===== src/rtl/if_id_fifo.sv =====
// if_id_fifo: DEPTH-entry fetch/decode buffer with valid/ready on both sides and single-cycle flush.
// Define IF_ID_PERF_EN to add the stall_cycles and flush_count performance counters.
module if_id_fifo #(
  parameter int ADDR_W = 32,
  parameter int INST_W = 32,
  parameter int DEPTH = 2,
  localparam int CNT_W = $clog2(DEPTH) + 1
) (
  input  logic              clk,
  input  logic              rst,
  input  logic              flush,
  input  logic              if_valid,
  output logic              if_ready,
  input  logic [ADDR_W-1:0] if_pc,
  input  logic [INST_W-1:0] if_inst,
  output logic              id_valid,
  input  logic              id_ready,
  output logic [ADDR_W-1:0] id_pc,
  output logic [INST_W-1:0] id_inst,
`ifdef IF_ID_PERF_EN
  output logic [31:0]       stall_cycles,
  output logic [31:0]       flush_count,
`endif
  output logic [CNT_W-1:0]  count
);
  localparam int PW = $clog2(DEPTH);
  logic [ADDR_W-1:0] mem_pc [DEPTH];
  logic [INST_W-1:0] mem_inst [DEPTH];
  logic [PW-1:0] rd_ptr, wr_ptr;
  logic full, empty, push, pop;
  assign full = count == CNT_W'(DEPTH);
  assign empty = count == '0;
  assign if_ready = !full;
  assign id_valid = !empty;
  assign push = if_valid && if_ready && !flush;
  assign pop = id_valid && id_ready && !flush;
  // head is forced to zero when empty so decode sees a NOP bubble
  assign id_pc = empty ? '0 : mem_pc[rd_ptr];
  assign id_inst = empty ? '0 : mem_inst[rd_ptr];
  always_ff @(posedge clk) begin
    if (push) begin
      mem_pc[wr_ptr] <= if_pc;
      mem_inst[wr_ptr] <= if_inst;
    end
  end
  always_ff @(posedge clk or posedge rst) begin
    if (rst) begin
      rd_ptr <= '0;
      wr_ptr <= '0;
      count <= '0;
    end else if (flush) begin
      rd_ptr <= '0;
      wr_ptr <= '0;
      count <= '0;
    end else begin
      if (push) wr_ptr <= wr_ptr + 1'b1;
      if (pop) rd_ptr <= rd_ptr + 1'b1;
      if (push && !pop) count <= count + 1'b1;
      else if (pop && !push) count <= count - 1'b1;
    end
  end
`ifdef IF_ID_PERF_EN
  always_ff @(posedge clk or posedge rst) begin
    if (rst) begin
      stall_cycles <= '0;
      flush_count <= '0;
    end else begin
      if (if_valid && !if_ready) stall_cycles <= stall_cycles + 1'b1;
      if (flush) flush_count <= flush_count + 1'b1;
    end
  end
`endif
endmodule


===== config.mk =====
export PLATFORM = asap7
export DESIGN_NAME = if_id_fifo
export DESIGN_NICKNAME = d
export VERILOG_FILES = /design/src/rtl/if_id_fifo.sv
export SDC_FILE = /design/constraint.sdc
export NUM_CORES = 1
export LEC_CHECK = 0
export ABC_CLOCK_PERIOD_IN_PS = 260
export BUFFER_PORTS_ARGS = -buffer_cell BUFx4_ASAP7_75t_R
export CORE_UTILIZATION = 40
export CORNER = TC
export DETAILED_ROUTE_END_ITERATION = 10
export MAX_ROUTING_LAYER = M5
export SLEW_MARGIN = 25
export SYNTH_ARGS = -nofsm -noshare
export SYNTH_HDL_FRONTEND = slang
export SYNTH_SLANG_ARGS = --single-unit
export TNS_END_PERCENT = 100

===== constraint.sdc =====
# times in ps, capacitances in fF
create_clock -name clk -period 260 [get_ports clk]
set_clock_uncertainty 10 [all_clocks]
set_input_delay 13 -clock clk [delete_from_list [all_inputs] [get_ports clk]]
set_output_delay 13 -clock clk [all_outputs]
set_load 2 [all_outputs]

Yosys cells after proc, flatten, opt, wreduce, memory -nomap -nowiden
Memory sizes are Yosys's and may differ from the RTL's.
Index checks and enable logic that the tools add are counted.
{"block": "word_totals", "mem_bits_rw": 128, "output_inout_bits": 68, "rom_bits": 0, "n_memories": 2, "latch_bits": 0, "regBits": 4}
{"block": "op_classes", "n_mul": 0, "n_shift": 0, "eq_ne": 1, "n_addsub": 4, "div": 0, "reduce_logical": 15, "magnitude_cmp": 0, "bitwise": 0, "mux": 11}
{"memory": "mem_inst", "words": 2, "word_bits": 32, "read_ports": 1, "rd_clocked_by_memory_dff": 0, "write_ports": 1, "line": "28", "text": "logic [INST_W-1:0] mem_inst [DEPTH];"}
{"memory": "mem_pc", "words": 2, "word_bits": 32, "read_ports": 1, "rd_clocked_by_memory_dff": 0, "write_ports": 1, "line": "27", "text": "logic [ADDR_W-1:0] mem_pc [DEPTH];"}
{"cell": "2-to-1 mux 32 bit", "count": 2}
{"cell": "logical AND 1 bit", "count": 6}
{"cell": "2-to-1 mux 1 bit", "count": 6}
{"cell": "2-to-1 mux 2 bit", "count": 3}
{"cell": "zero test 1 bit", "count": 5}
{"cell": "nonzero test 2 bit", "count": 2}
{"cell": "nonzero test 3 bit", "count": 1}
{"cell": "adder 1 bit, second input constant", "count": 2}
{"cell": "adder 2 x 1 -> 2 bit, second input constant", "count": 1}
{"cell": "equality test 2 bit, second input constant", "count": 1}
{"cell": "zero test 2 bit", "count": 1}
{"cell": "subtractor 2 x 1 -> 2 bit, second input constant", "count": 1}

Longest topological paths before layout
Gate-level depths: netlist of run 1.
{"block": "logic_depth", "word_depth": 9, "ltp_mapped": 7, "depth_no_buf": 4}

Worst setup path before layout of run 1
Ideal clock, no wire load.
{"block": "synth_timing", "path_type": "register -> register", "from": "register count[0]", "to": "memory mem_inst[0][1]", "stages_incl_launch_ff": 8, "setup_time_ps": 17.5, "period_less_slack_ps": 258.4, "setup_slack_ps": 1.6, "path_buffers": 3, "arrival_time_ps": 230.9, "cell_sequence": "DFFASRHQNx1 > INVx4 > OA211x2 > BUFx6f > BUFx12f > BUFx6f > NAND2x1 > OA21x2"}
{"block": "synth_via", "elab_chain_len": 6}
{"element": "from (decl)", "line": "24", "text": "output logic [CNT_W-1:0] count"}
{"element": "from (signal assigned)", "line": "58", "text": "if (push && !pop) count <= count + 1'b1;"}
{"element": "from (signal assigned)", "line": "59", "text": "else if (pop && !push) count <= count - 1'b1;"}
{"element": "equality test 2 bit", "line": "31", "text": "assign full = count == CNT_W'(DEPTH);"}
{"element": "zero test 1 bit", "line": "33", "text": "assign if_ready = !full;"}
{"element": "logical AND 1 bit (2 in a row)", "line": "35", "text": "assign push = if_valid && if_ready && !flush;"}
{"element": "2-to-1 mux 1 bit", "line": "41", "text": "if (push) begin"}
{"element": "2-to-1 mux 1 bit (not written as such)", "line": "43", "text": "mem_inst[wr_ptr] <= if_inst;"}
{"element": "to (decl)", "line": "28"}
No other way between the ends.

Worst setup path in the final report of run 1
{"block": "layout_timing", "from": "register count[0]", "to": "output id_inst[5]"}
{"block": "layout_via", "elab_chain_len": 2}
{"element": "zero test 2 bit", "line": "32", "text": "assign empty = count == '0;"}
{"element": "2-to-1 mux 32 bit", "line": "39", "text": "assign id_inst = empty ? '0 : mem_inst[rd_ptr];"}
{"element": "to (decl)", "line": "19", "text": "output logic [INST_W-1:0] id_inst,"}
No other way between the ends.

==> results of run 1 <==
-- stage by stage --
step | hold WS [ps] | power (W)
floorplan | -9.55 | 0.00140
global placement | 18.6 | 0.00153
detailed placement | 18.2 | 0.00154
CTS | -18.6 | 0.00231
global route | 0.0419 | 0.00245
finish | 3.46 | 0.00239
-- area by class of cell --
cell class                 instances  area, sq um
timing repair buffer             477         48.4
sequential                       132         38.8
tap                              108         3.15
tie                                4        0.175
fill                            1042         75.6
clock buffer                      25         5.38
multi-input combinational        407         41.1
inverter                          72         3.27
clock inverter                     6        0.569
-- cell usage after synthesis (4+ instances only) --
| library cell | count | area [sq um] |
|---|---|---|
| AND3x1 | 65 | 5.69 |
| AO21x1 | 72 | 6.30 |
| AO21x2 | 57 | 5.82 |
| AOI21x1 | 65 | 7.58 |
| BUFx2 | 35 | 2.55 |
| BUFx3 | 9 | 0.787 |
| BUFx6f | 18 | 2.62 |
| DFFASRHQNx1 | 4 | 1.52 |
| DFFHQNx1 | 128 | 37.3 |
| INVx1 | 71 | 3.11 |
| NAND2x1 | 69 | 6.04 |
| OA211x2 | 67 | 7.81 |
| OA21x2 | 4 | 0.408 |
-- sequential cells by signal (all words and copies together) (netlist names) --
register  count
count         2
wr_ptr        1
mem_pc       64
rd_ptr        1
mem_inst     64
-- worst max-delay path: stages (launching register included) --
cell and delay (ps):
DFFASRHQNx1 60, BUFx3 24, NAND2x2 13, BUFx10 27
OA211x2 46, BUFx4 29
-- worst paths after layout --
kind,endpoint,slack [ps],startpoint,cells after the start
setup / recovery,id_inst[5],-54,count[0],5
hold / removal,mem_inst[0][4],3,if_inst[4],5
hold reg to reg,mem_pc[1][4],54,mem_pc[1][4],2
setup reg to reg,mem_pc[1][12],-17,count[0],8
min in group asynchronous,rd_ptr,13,rst,7
max in group asynchronous,count[1],204,rst,7
-- metal layers --
layer	vias up	routed length (um)	global-route usage
M7	-	0	-
M6	0	0	-
M5	0	73	0.0299
M4	85	225	0.0232
M3	506	1320	0.207
M2	4399	946	0.200
M1	3166	-	-
-- repair_timing --
| item | 4_1_cts | 5_1_grt |
|---|---|---|
| gates resized for setup | 69 | 99 |
| endpoints found under the hold margin | 136 | 84 |
| endpoints found under the setup margin | 68 | 186 |
| cloned | 5 | 22 |
| setup buffers | 9 | 20 |
| hold buffers | 188 | 71 |
| pin swaps | 4 | 60 |
-- cell families after synthesis --
group	after synthesis
AOI/OAI and AO/OA	265
DFF	132
buffers and inverters	136
xor gates and xnor gates	1
and+or+nand+nor	140
other	1
-- power groups by stage --
stage          logic, W  clock network [W]  registers [W]
2_1_floorplan  0.000443                  0       0.000958
3_3_place_gp   0.000567                  0       0.000964
3_5_place_dp   0.000575                  0       0.000967
4_1_cts        0.000658           0.000705       0.000949
5_1_grt        0.000764           0.000726       0.000957
6_report       0.000733           0.000703       0.000950
==> impl_metrics.env, run 1 <==
export IMPL_synth_xor_area_frac=0.00180
export IMPL_layout_worst_path_cycle_share=1.21
export IMPL_pwr_share_comb=0.307
export IMPL_drc=0
export IMPL_powerDensity_nw_per_um2=16900
export IMPL_floorplan_rows=54
export IMPL_synth_seq_cells=132
export IMPL_ys_async_sr_fraction=0.0303
export IMPL_cp_start_kind="flop"
export IMPL_outcome="complete, but fails checks"
export IMPL_ys_warnings_count=1
export IMPL_grt_pass1_wl_mm=3.52
export IMPL_cp_max_fo=20
export IMPL_drive_above_1_share=0.581
export IMPL_crit_type="flop to output port"
export IMPL_hold_viol_final=0
export IMPL_synthSimpleGateAreaFrac=0.139
export IMPL_fmax_ghz=3.18
export IMPL_clkTransAtPathRegs_ps=15
export IMPL_drtAntennaViolNets=0
export IMPL_post_route_util=0.651
export IMPL_switching_share=0.273
export IMPL_slew_headroom=0.582
export IMPL_seq_power_share=0.398
export IMPL_critPathCaptureType="output port"
export IMPL_yosysSeqAreaShare=0.436
export IMPL_grt_max_degree=42
export IMPL_violations="negative setup slack"
export IMPL_design_area_sq_um=141
export IMPL_diodes=0
export IMPL_final_common_cell="BUFx2"
export IMPL_routed_wl_mm=2.56
export IMPL_drv_cap=0
export IMPL_final_cells=1231
export IMPL_die_w_um=16.9
export IMPL_power_leakage_nw=148
export IMPL_drv_slew=0
export IMPL_cts_max_level=4
export IMPL_synth_top_flop_cell="DFFHQNx1"
export IMPL_syn2layout_area_growth_pct=58.3
export IMPL_gp_congestion=0.567
export IMPL_clock_sinks=132
export IMPL_cts_buffers=17
export IMPL_crit_required_ps=237
export IMPL_fin_tns_setup_ps=-4280
export IMPL_p_switching_w=0.000652
export IMPL_wl_per_cell_um=2.08
export IMPL_track_usage=0.124
export IMPL_die_area_sq_um=286
export IMPL_place_detailed_hpwl_mm=1.33
export IMPL_pwr_share_clk=0.295
export IMPL_die_h_um=16.9
export IMPL_vdd_drop_max_uv=5630
export IMPL_vias_per_cell=6.63
export IMPL_dp_cells=886
export IMPL_setup_ws_ps=-54.4
export IMPL_portBuffers=136
export IMPL_synth_comb_area_leader="compound AO/OA/AOI/OAI gates"
export IMPL_drtIter0Drc=104
export IMPL_mostFrequentLayoutCells="260 x BUFx2, 128 x DFFHQNx1, 100 x BUFx4"
export IMPL_setup_viol=188
export IMPL_dpl_cell_area_sq_um=104
export IMPL_vias=8156
export IMPL_clock_latency_ps=83
export IMPL_rsz0062_at_grt="true"
export IMPL_yosysUniqueCellTypes=22
export IMPL_synthAdderAreaFrac=0
export IMPL_grt_pass1_vias=7490
export IMPL_synth_compound_area_share=0.314
export IMPL_fin_crit_ps=314
export IMPL_drt_first_pass_iters=4
export IMPL_cts_tree="done"
export IMPL_synth_area_sq_um=89.0
export IMPL_nNetsFinal=1180
export IMPL_tightest_slew_ps=134
export IMPL_grt_remaining_overflow=0
export IMPL_arrival_ps=291
export IMPL_ios=137
export IMPL_preCtsSetupSlack_ps=-0.253
export IMPL_cts_buffer_depth=2
export IMPL_syn_inst=675
export IMPL_syn_area_per_cell_sq_um=0.132
export IMPL_initial_core_util=0.411
export IMPL_core_area_sq_um=217
export IMPL_p_int_w=0.00173
export IMPL_worstHoldPathType="input port to flop"
export IMPL_cts_root_buf="BUFx4"
(Power assumes the default switching activity.)
==> run 2, diff against run 1 <==
--- a/config.mk
+++ b/config.mk
@@ -9,6 +9,7 @@
 export BUFFER_PORTS_ARGS = -buffer_cell BUFx4_ASAP7_75t_R
 export CORE_UTILIZATION = 40
 export CORNER = TC
+export CTS_BUF_LIST = BUFx2_ASAP7_75t_R BUFx4_ASAP7_75t_R BUFx8_ASAP7_75t_R
 export DETAILED_ROUTE_END_ITERATION = 10
 export MAX_ROUTING_LAYER = M5
 export SLEW_MARGIN = 25
==> run 2 against run 1 <==
- the flow still finishes with violations (negative setup slack)
- clock power shrank 29%
- die area did not move
- critical path type unchanged
- count of clock-buffer cells in the layout decreased by 7
- first-iteration DRC count grew 63%
- sequential power shrank 0.4%
- register-to-register slack about the same
==> impl_metrics.env, run 2 (synthesis results as in run 1) <==
export IMPL_diodes=0
export IMPL_fillers=1050
export IMPL_crit_required_ps=237
export IMPL_fin_tns_setup_ps=-3324
export IMPL_cts_max_level=4
export IMPL_cpLargestDelayFamily="buffers and inverters"
export IMPL_layout_worst_path_cycle_share=1.17
export IMPL_arrival_ps=282
export IMPL_drtIter0Drc=169
export IMPL_track_usage=0.125
export IMPL_seq_power_share=0.434
export IMPL_fin_crit_ps=304
export IMPL_p_int_w=0.00154
export IMPL_cp_max_fo=27
export IMPL_drc=0
export IMPL_dp_cells=886
export IMPL_drtAntennaViolNets=0
export IMPL_cts_root_buf="BUFx4"
export IMPL_drive_above_1_share=0.555
export IMPL_syn2layout_area_growth_pct=54.0
export IMPL_crit_type="flop to output port"
export IMPL_setup_ws_ps=-44.5
export IMPL_power_leakage_nw=145
export IMPL_grt_pass1_wl_mm=3.55
export IMPL_die_w_um=16.9
export IMPL_path_cells="BUFx3 > NAND2x2 > BUFx12f > OA211x2 > BUFx6f"
export IMPL_outcome="complete, but fails checks"
export IMPL_ios=137
export IMPL_pwr_share_comb=0.338
export IMPL_vdd_drop_max_uv=5040
export IMPL_die_h_um=16.9
export IMPL_gp_congestion=0.567
export IMPL_cts_tree="done"
export IMPL_clock_latency_ps=77
export IMPL_p_switching_w=0.000640
export IMPL_hold_viol_final=0
export IMPL_core_area_sq_um=217
export IMPL_crit_buf_inv=3
export IMPL_floorplan_rows=54
export IMPL_mostFrequentLayoutCells="208 x BUFx2, 128 x DFFHQNx1, 85 x BUFx6f"
export IMPL_die_area_sq_um=286
export IMPL_initial_core_util=0.411
export IMPL_cts_buffer_depth=2
export IMPL_wl_per_cell_um=2.13
export IMPL_portBuffers=136
export IMPL_grt_pass1_vias=7526
export IMPL_largestRegisters="mem_inst: 64 flops, mem_pc: 64 flops, count: 2 flops"
export IMPL_max_stage_delay_ps=61
export IMPL_cts_buffers=17
export IMPL_routed_wl_mm=2.52
export IMPL_setup_viol=175
export IMPL_pwr_share_clk=0.228
export IMPL_drt_first_pass_iters=5
export IMPL_vias=7920
export IMPL_nNetsFinal=1128
export IMPL_grt_max_degree=42
export IMPL_violations="negative setup slack"
export IMPL_fmax_ghz=3.28
export IMPL_vias_per_cell=6.72
export IMPL_final_common_cell="BUFx2"
export IMPL_grt_remaining_overflow=0
export IMPL_place_detailed_hpwl_mm=1.33
export IMPL_final_cells=1179
export IMPL_critPathCaptureType="output port"
export IMPL_rsz0062_at_grt="true"
export IMPL_drv_cap=0
export IMPL_cp_start_kind="flop"
export IMPL_crit_slowest_cell="DFFASRHQNx1"
export IMPL_worstHoldPathType="input port to flop"
export IMPL_tightest_slew_ps=129
export IMPL_powerDensity_nw_per_um2=15900
export IMPL_drv_slew=0
export IMPL_clock_sinks=132
export IMPL_switching_share=0.294
export IMPL_preCtsSetupSlack_ps=-0.253
export IMPL_clkTransAtPathRegs_ps=17
export IMPL_slew_headroom=0.598
-- run 2: cell count changes in the layout (fill, tap and decap cells not counted), moves of 10 or more --
cell	delta
BUFx8	+17
BUFx4	-24
BUFx10	-22
BUFx2	-52
BUFx12f	+10
BUFx6f	+20
-- run 2: area by class of cell --
cell class | count | area, sq um | area share
multi-input cells | 408 | 40.9 | 0.298
tie cells | 4 | 0.175 | 0.00128
inverters | 72 | 3.25 | 0.0237
clock buffers | 18 | 3.08 | 0.0224
clock inverters | 13 | 1.04 | 0.00755
well taps | 108 | 3.15 | 0.0230
repair buffers | 424 | 46.7 | 0.340
flip-flops and latches | 132 | 38.8 | 0.283
-- run 2: worst reg2reg max path: cells and delay by family (launching register included) --
kind | cells | stage delay (ps)
simple gates | 1 | 26
compound gates | 2 | 58
flops | 1 | 62
buf+inv | 5 | 106
-- run 2: layer usage --
layer,vias up,routed length (um),global-route usage
M7,-,0,-
M6,0,0,-
M5,0,81,0.0289
M4,97,224,0.0270
M3,496,1280,0.211
M2,4264,930,0.199
M1,3063,-,-
-- run 2: what timing repair did --
item,in CTS,in global routing
gates resized for setup,147,82
setup buffers,5,21
setup endpoints to repair,66,185
gates cloned,6,23
hold buffers,186,22
hold endpoints to repair,136,25
pin swaps,1,52
-- run 2: worst paths after layout --
path / to / start / slack [ps] / cells past startpoint
min: mem_pc[0][9] / if_pc[9] / 5 / 5
max reg2reg: mem_pc[0][27] / count[0] / -16 / 8
max: id_pc[22] / count[0] / -44 / 5
max in group asynchronous: wr_ptr / rst / 203 / 7
min in group asynchronous: rd_ptr / rst / 16 / 7
min reg2reg: mem_inst[1][28] / mem_inst[1][28] / 55 / 2
-- run 2: power groups by stage --
stage / clock [W] / combinational [W] / sequential (W)
6_report: 0.000496 / 0.000736 / 0.000946
5_1_grt: 0.000516 / 0.000767 / 0.000954
2_1_floorplan: 0 / 0.000443 / 0.000958
4_1_cts: 0.000497 / 0.000680 / 0.000946
3_5_place_dp: 0 / 0.000575 / 0.000967
3_3_place_gp: 0 / 0.000567 / 0.000964
-- run 2: per-stage QoR --
stage | hold WS, ps | cell area, sq um | total power [W] | utilization
after floorplan | -9.55 | 89.1 | 0.00140 | -
after global placement | 18.6 | 104 | 0.00153 | 0.479
after detailed placement | 18.2 | 104 | 0.00154 | 0.479
after CTS | -12.2 | 126 | 0.00212 | 0.584
after global routing | 0.920 | 137 | 0.00224 | 0.633
final | 5.15 | 137 | 0.00218 | 0.633
==> run 3, diff against run 2 <==
--- a/config.mk
+++ b/config.mk
@@ -7,11 +7,13 @@
 export LEC_CHECK = 0
 export ABC_CLOCK_PERIOD_IN_PS = 260
 export BUFFER_PORTS_ARGS = -buffer_cell BUFx4_ASAP7_75t_R
+export CORE_MARGIN = 0.5
 export CORE_UTILIZATION = 40
 export CORNER = TC
 export CTS_BUF_LIST = BUFx2_ASAP7_75t_R BUFx4_ASAP7_75t_R BUFx8_ASAP7_75t_R
 export DETAILED_ROUTE_END_ITERATION = 10
 export MAX_ROUTING_LAYER = M5
+export SKIP_CTS_REPAIR_TIMING = 1
 export SLEW_MARGIN = 25
 export SYNTH_ARGS = -nofsm -noshare
 export SYNTH_HDL_FRONTEND = slang
==> run 3 against run 2 <==
- the run ends with negative hold slack, negative setup slack unresolved
- total power down 3.0%
- utilization down 6.4 points
- final cell count down 5.8%
- hold slack worse by 16 ps
- register-to-register slack better by 9 ps
- combinational power down 9.2%
- wire length down 16%
- die area down 11%
- worst setup slack worse by 9.1 ps
- critical path type unchanged
- critical endpoint is now id_pc[2]
==> impl_metrics.env, run 3 (synthesis results as in run 1) <==
export IMPL_powerDensity_nw_per_um2=16800
export IMPL_final_common_cell="BUFx2"
export IMPL_floorplan_rows=55
export IMPL_largestRegisters="mem_inst: 64 flops, mem_pc: 64 flops, count: 2 flops"
export IMPL_p_total_w=0.00211
export IMPL_wl_m3_mm=1.09
export IMPL_core_area_sq_um=221
export IMPL_fmax_ghz=3.19
export IMPL_initial_core_util=0.404
export IMPL_drv_slew=0
export IMPL_rsz0062_at_grt="true"
export IMPL_grt_max_degree=67
export IMPL_critPathCapture="id_pc[2]"
export IMPL_routed_wl_mm=2.12
export IMPL_ios=137
export IMPL_grt_remaining_overflow=0
export IMPL_cts_max_level=4
export IMPL_power_leakage_nw=122
export IMPL_cts_buffers=17
export IMPL_drt_first_pass_iters=4
export IMPL_arrival_ps=291
export IMPL_portBuffers=136
export IMPL_drtAntennaViolNets=0
export IMPL_m2Wirelength_um=794
export IMPL_cts_buffer_depth=2
export IMPL_die_h_um=15.9
export IMPL_hp_start="if_inst[23]"
export IMPL_clock_sinks=132
export IMPL_slew_headroom=0.802
export IMPL_worstHoldPathType="input port to flop"
export IMPL_violations="negative hold slack, negative setup slack"
export IMPL_setup_viol=115
export IMPL_grt_pass1_vias=6322
export IMPL_final_cells=1111
export IMPL_reg2reg_slack_ps=-6
export IMPL_syn2layout_area_growth_pct=41.0
export IMPL_vias=7460
export IMPL_drive_above_1_share=0.530
export IMPL_gp_congestion=0.590
export IMPL_nNetsFinal=1058
export IMPL_r2r_start="count[0]"
export IMPL_fin_crit_ps=314
export IMPL_cts_root_buf="BUFx4"
export IMPL_cts_tree="done"
export IMPL_tightest_slew_ps=63.3
export IMPL_max_stage_delay_ps=64
export IMPL_post_route_util=0.569
export IMPL_clock_latency_ps=77
export IMPL_cp_max_fo=14
export IMPL_drc=0
export IMPL_layout_worst_path_cycle_share=1.21
export IMPL_outcome="complete, but fails checks"
export IMPL_crit_required_ps=237
export IMPL_reg2reg_to="mem_inst[0][10]"
export IMPL_drtIter0Drc=217
export IMPL_holdWs_ps=-10.6
export IMPL_setup_ws_ps=-53.6
export IMPL_clkTransAtPathRegs_ps=17
export IMPL_path_cells="BUFx3 > NAND2x2 > BUFx4f > OA211x2 > BUFx4"
export IMPL_die_area_sq_um=253
export IMPL_place_detailed_hpwl_mm=1.24
export IMPL_wl_per_cell_um=1.91
export IMPL_cp_startpoint="count[0]"
export IMPL_vdd_drop_max_uv=6070
export IMPL_worstRegToRegCells=7
export IMPL_die_w_um=15.9
export IMPL_vias_per_cell=6.71
export IMPL_critPathCaptureType="output port"
export IMPL_drv_cap=0
export IMPL_cp_start_kind="flop"
export IMPL_crit_slowest_cell="DFFASRHQNx1"
export IMPL_crit_type="flop to output port"
export IMPL_mostFrequentLayoutCells="189 x BUFx2, 128 x DFFHQNx1, 87 x BUFx4"
export IMPL_diodes=0
export IMPL_grt_pass1_wl_mm=3.01
export IMPL_hold_viol_final=22
export IMPL_wl_m4_um=176
export IMPL_dp_cells=881
export IMPL_track_usage=0.123
## run 3: per-stage QoR
| stage | cell area, sq um | TNS [ps] | setup WS [ps] |
|---|---|---|---|
| after floorplan | 89.1 | 0 | 1.58 |
| after global placement | 103 | 0 | 2.67 |
| after detailed placement | 103 | -18.5 | -2.27 |
| after CTS | 107 | -4907 | -83.5 |
| after global routing | 125 | -4132 | -63.8 |
| final | 125 | -3116 | -53.6 |
## run 3: cell type report
| cell class | count | area, sq um |
|---|---|---|
| sequential | 132 | 38.8 |
| timing repair buffer | 356 | 34.9 |
| clock buffer | 22 | 3.47 |
| multi-input combinational | 406 | 41.0 |
| fill | 1131 | 95.0 |
| inverter | 72 | 3.22 |
| tie | 4 | 0.175 |
| tap | 110 | 3.21 |
| clock inverter | 9 | 0.685 |
## run 3: report_power, final
part           internal (W)  switching [W]  leakage, nW
clock              0.000263       0.000232         5.36
combinational      0.000379       0.000289         86.6
sequential         0.000861      0.0000864         30.0
## run 3: routing by layer
layer | share of wire | vias to the layer above | track usage
M2 | 0.37 | 4039 | 0.215
M4 | 0.083 | 86 | 0.0319
M7 | 0 | - | -
M6 | 0 | 0 | -
M3 | 0.51 | 414 | 0.188
M1 | - | 2921 | -
M5 | 0.028 | 0 | 0.0265
## run 3: critical path: cells and delay by family, from the launching register on
family,cells,cell delay [ps]
DFF,1,64
buffers and inverters,3,89
and+or+nand+nor,1,27
AOI/OAI and AO/OA,1,31
## run 3: worst min path at each step
| stage | endpoint | depth (start not counted) | slack [ps] |
|---|---|---|---|
| 6_report | mem_inst[0][23] | 4 | -11 |
| 5_1_grt | mem_pc[0][28] | 4 | -15 |
| 4_1_cts | count[1] | 2 | -68 |
| 3_5_place_dp | count[1] | 2 | 19 |
| 3_3_place_gp | count[0] | 2 | 19 |
| 2_1_floorplan | count[0] | 1 | -10 |
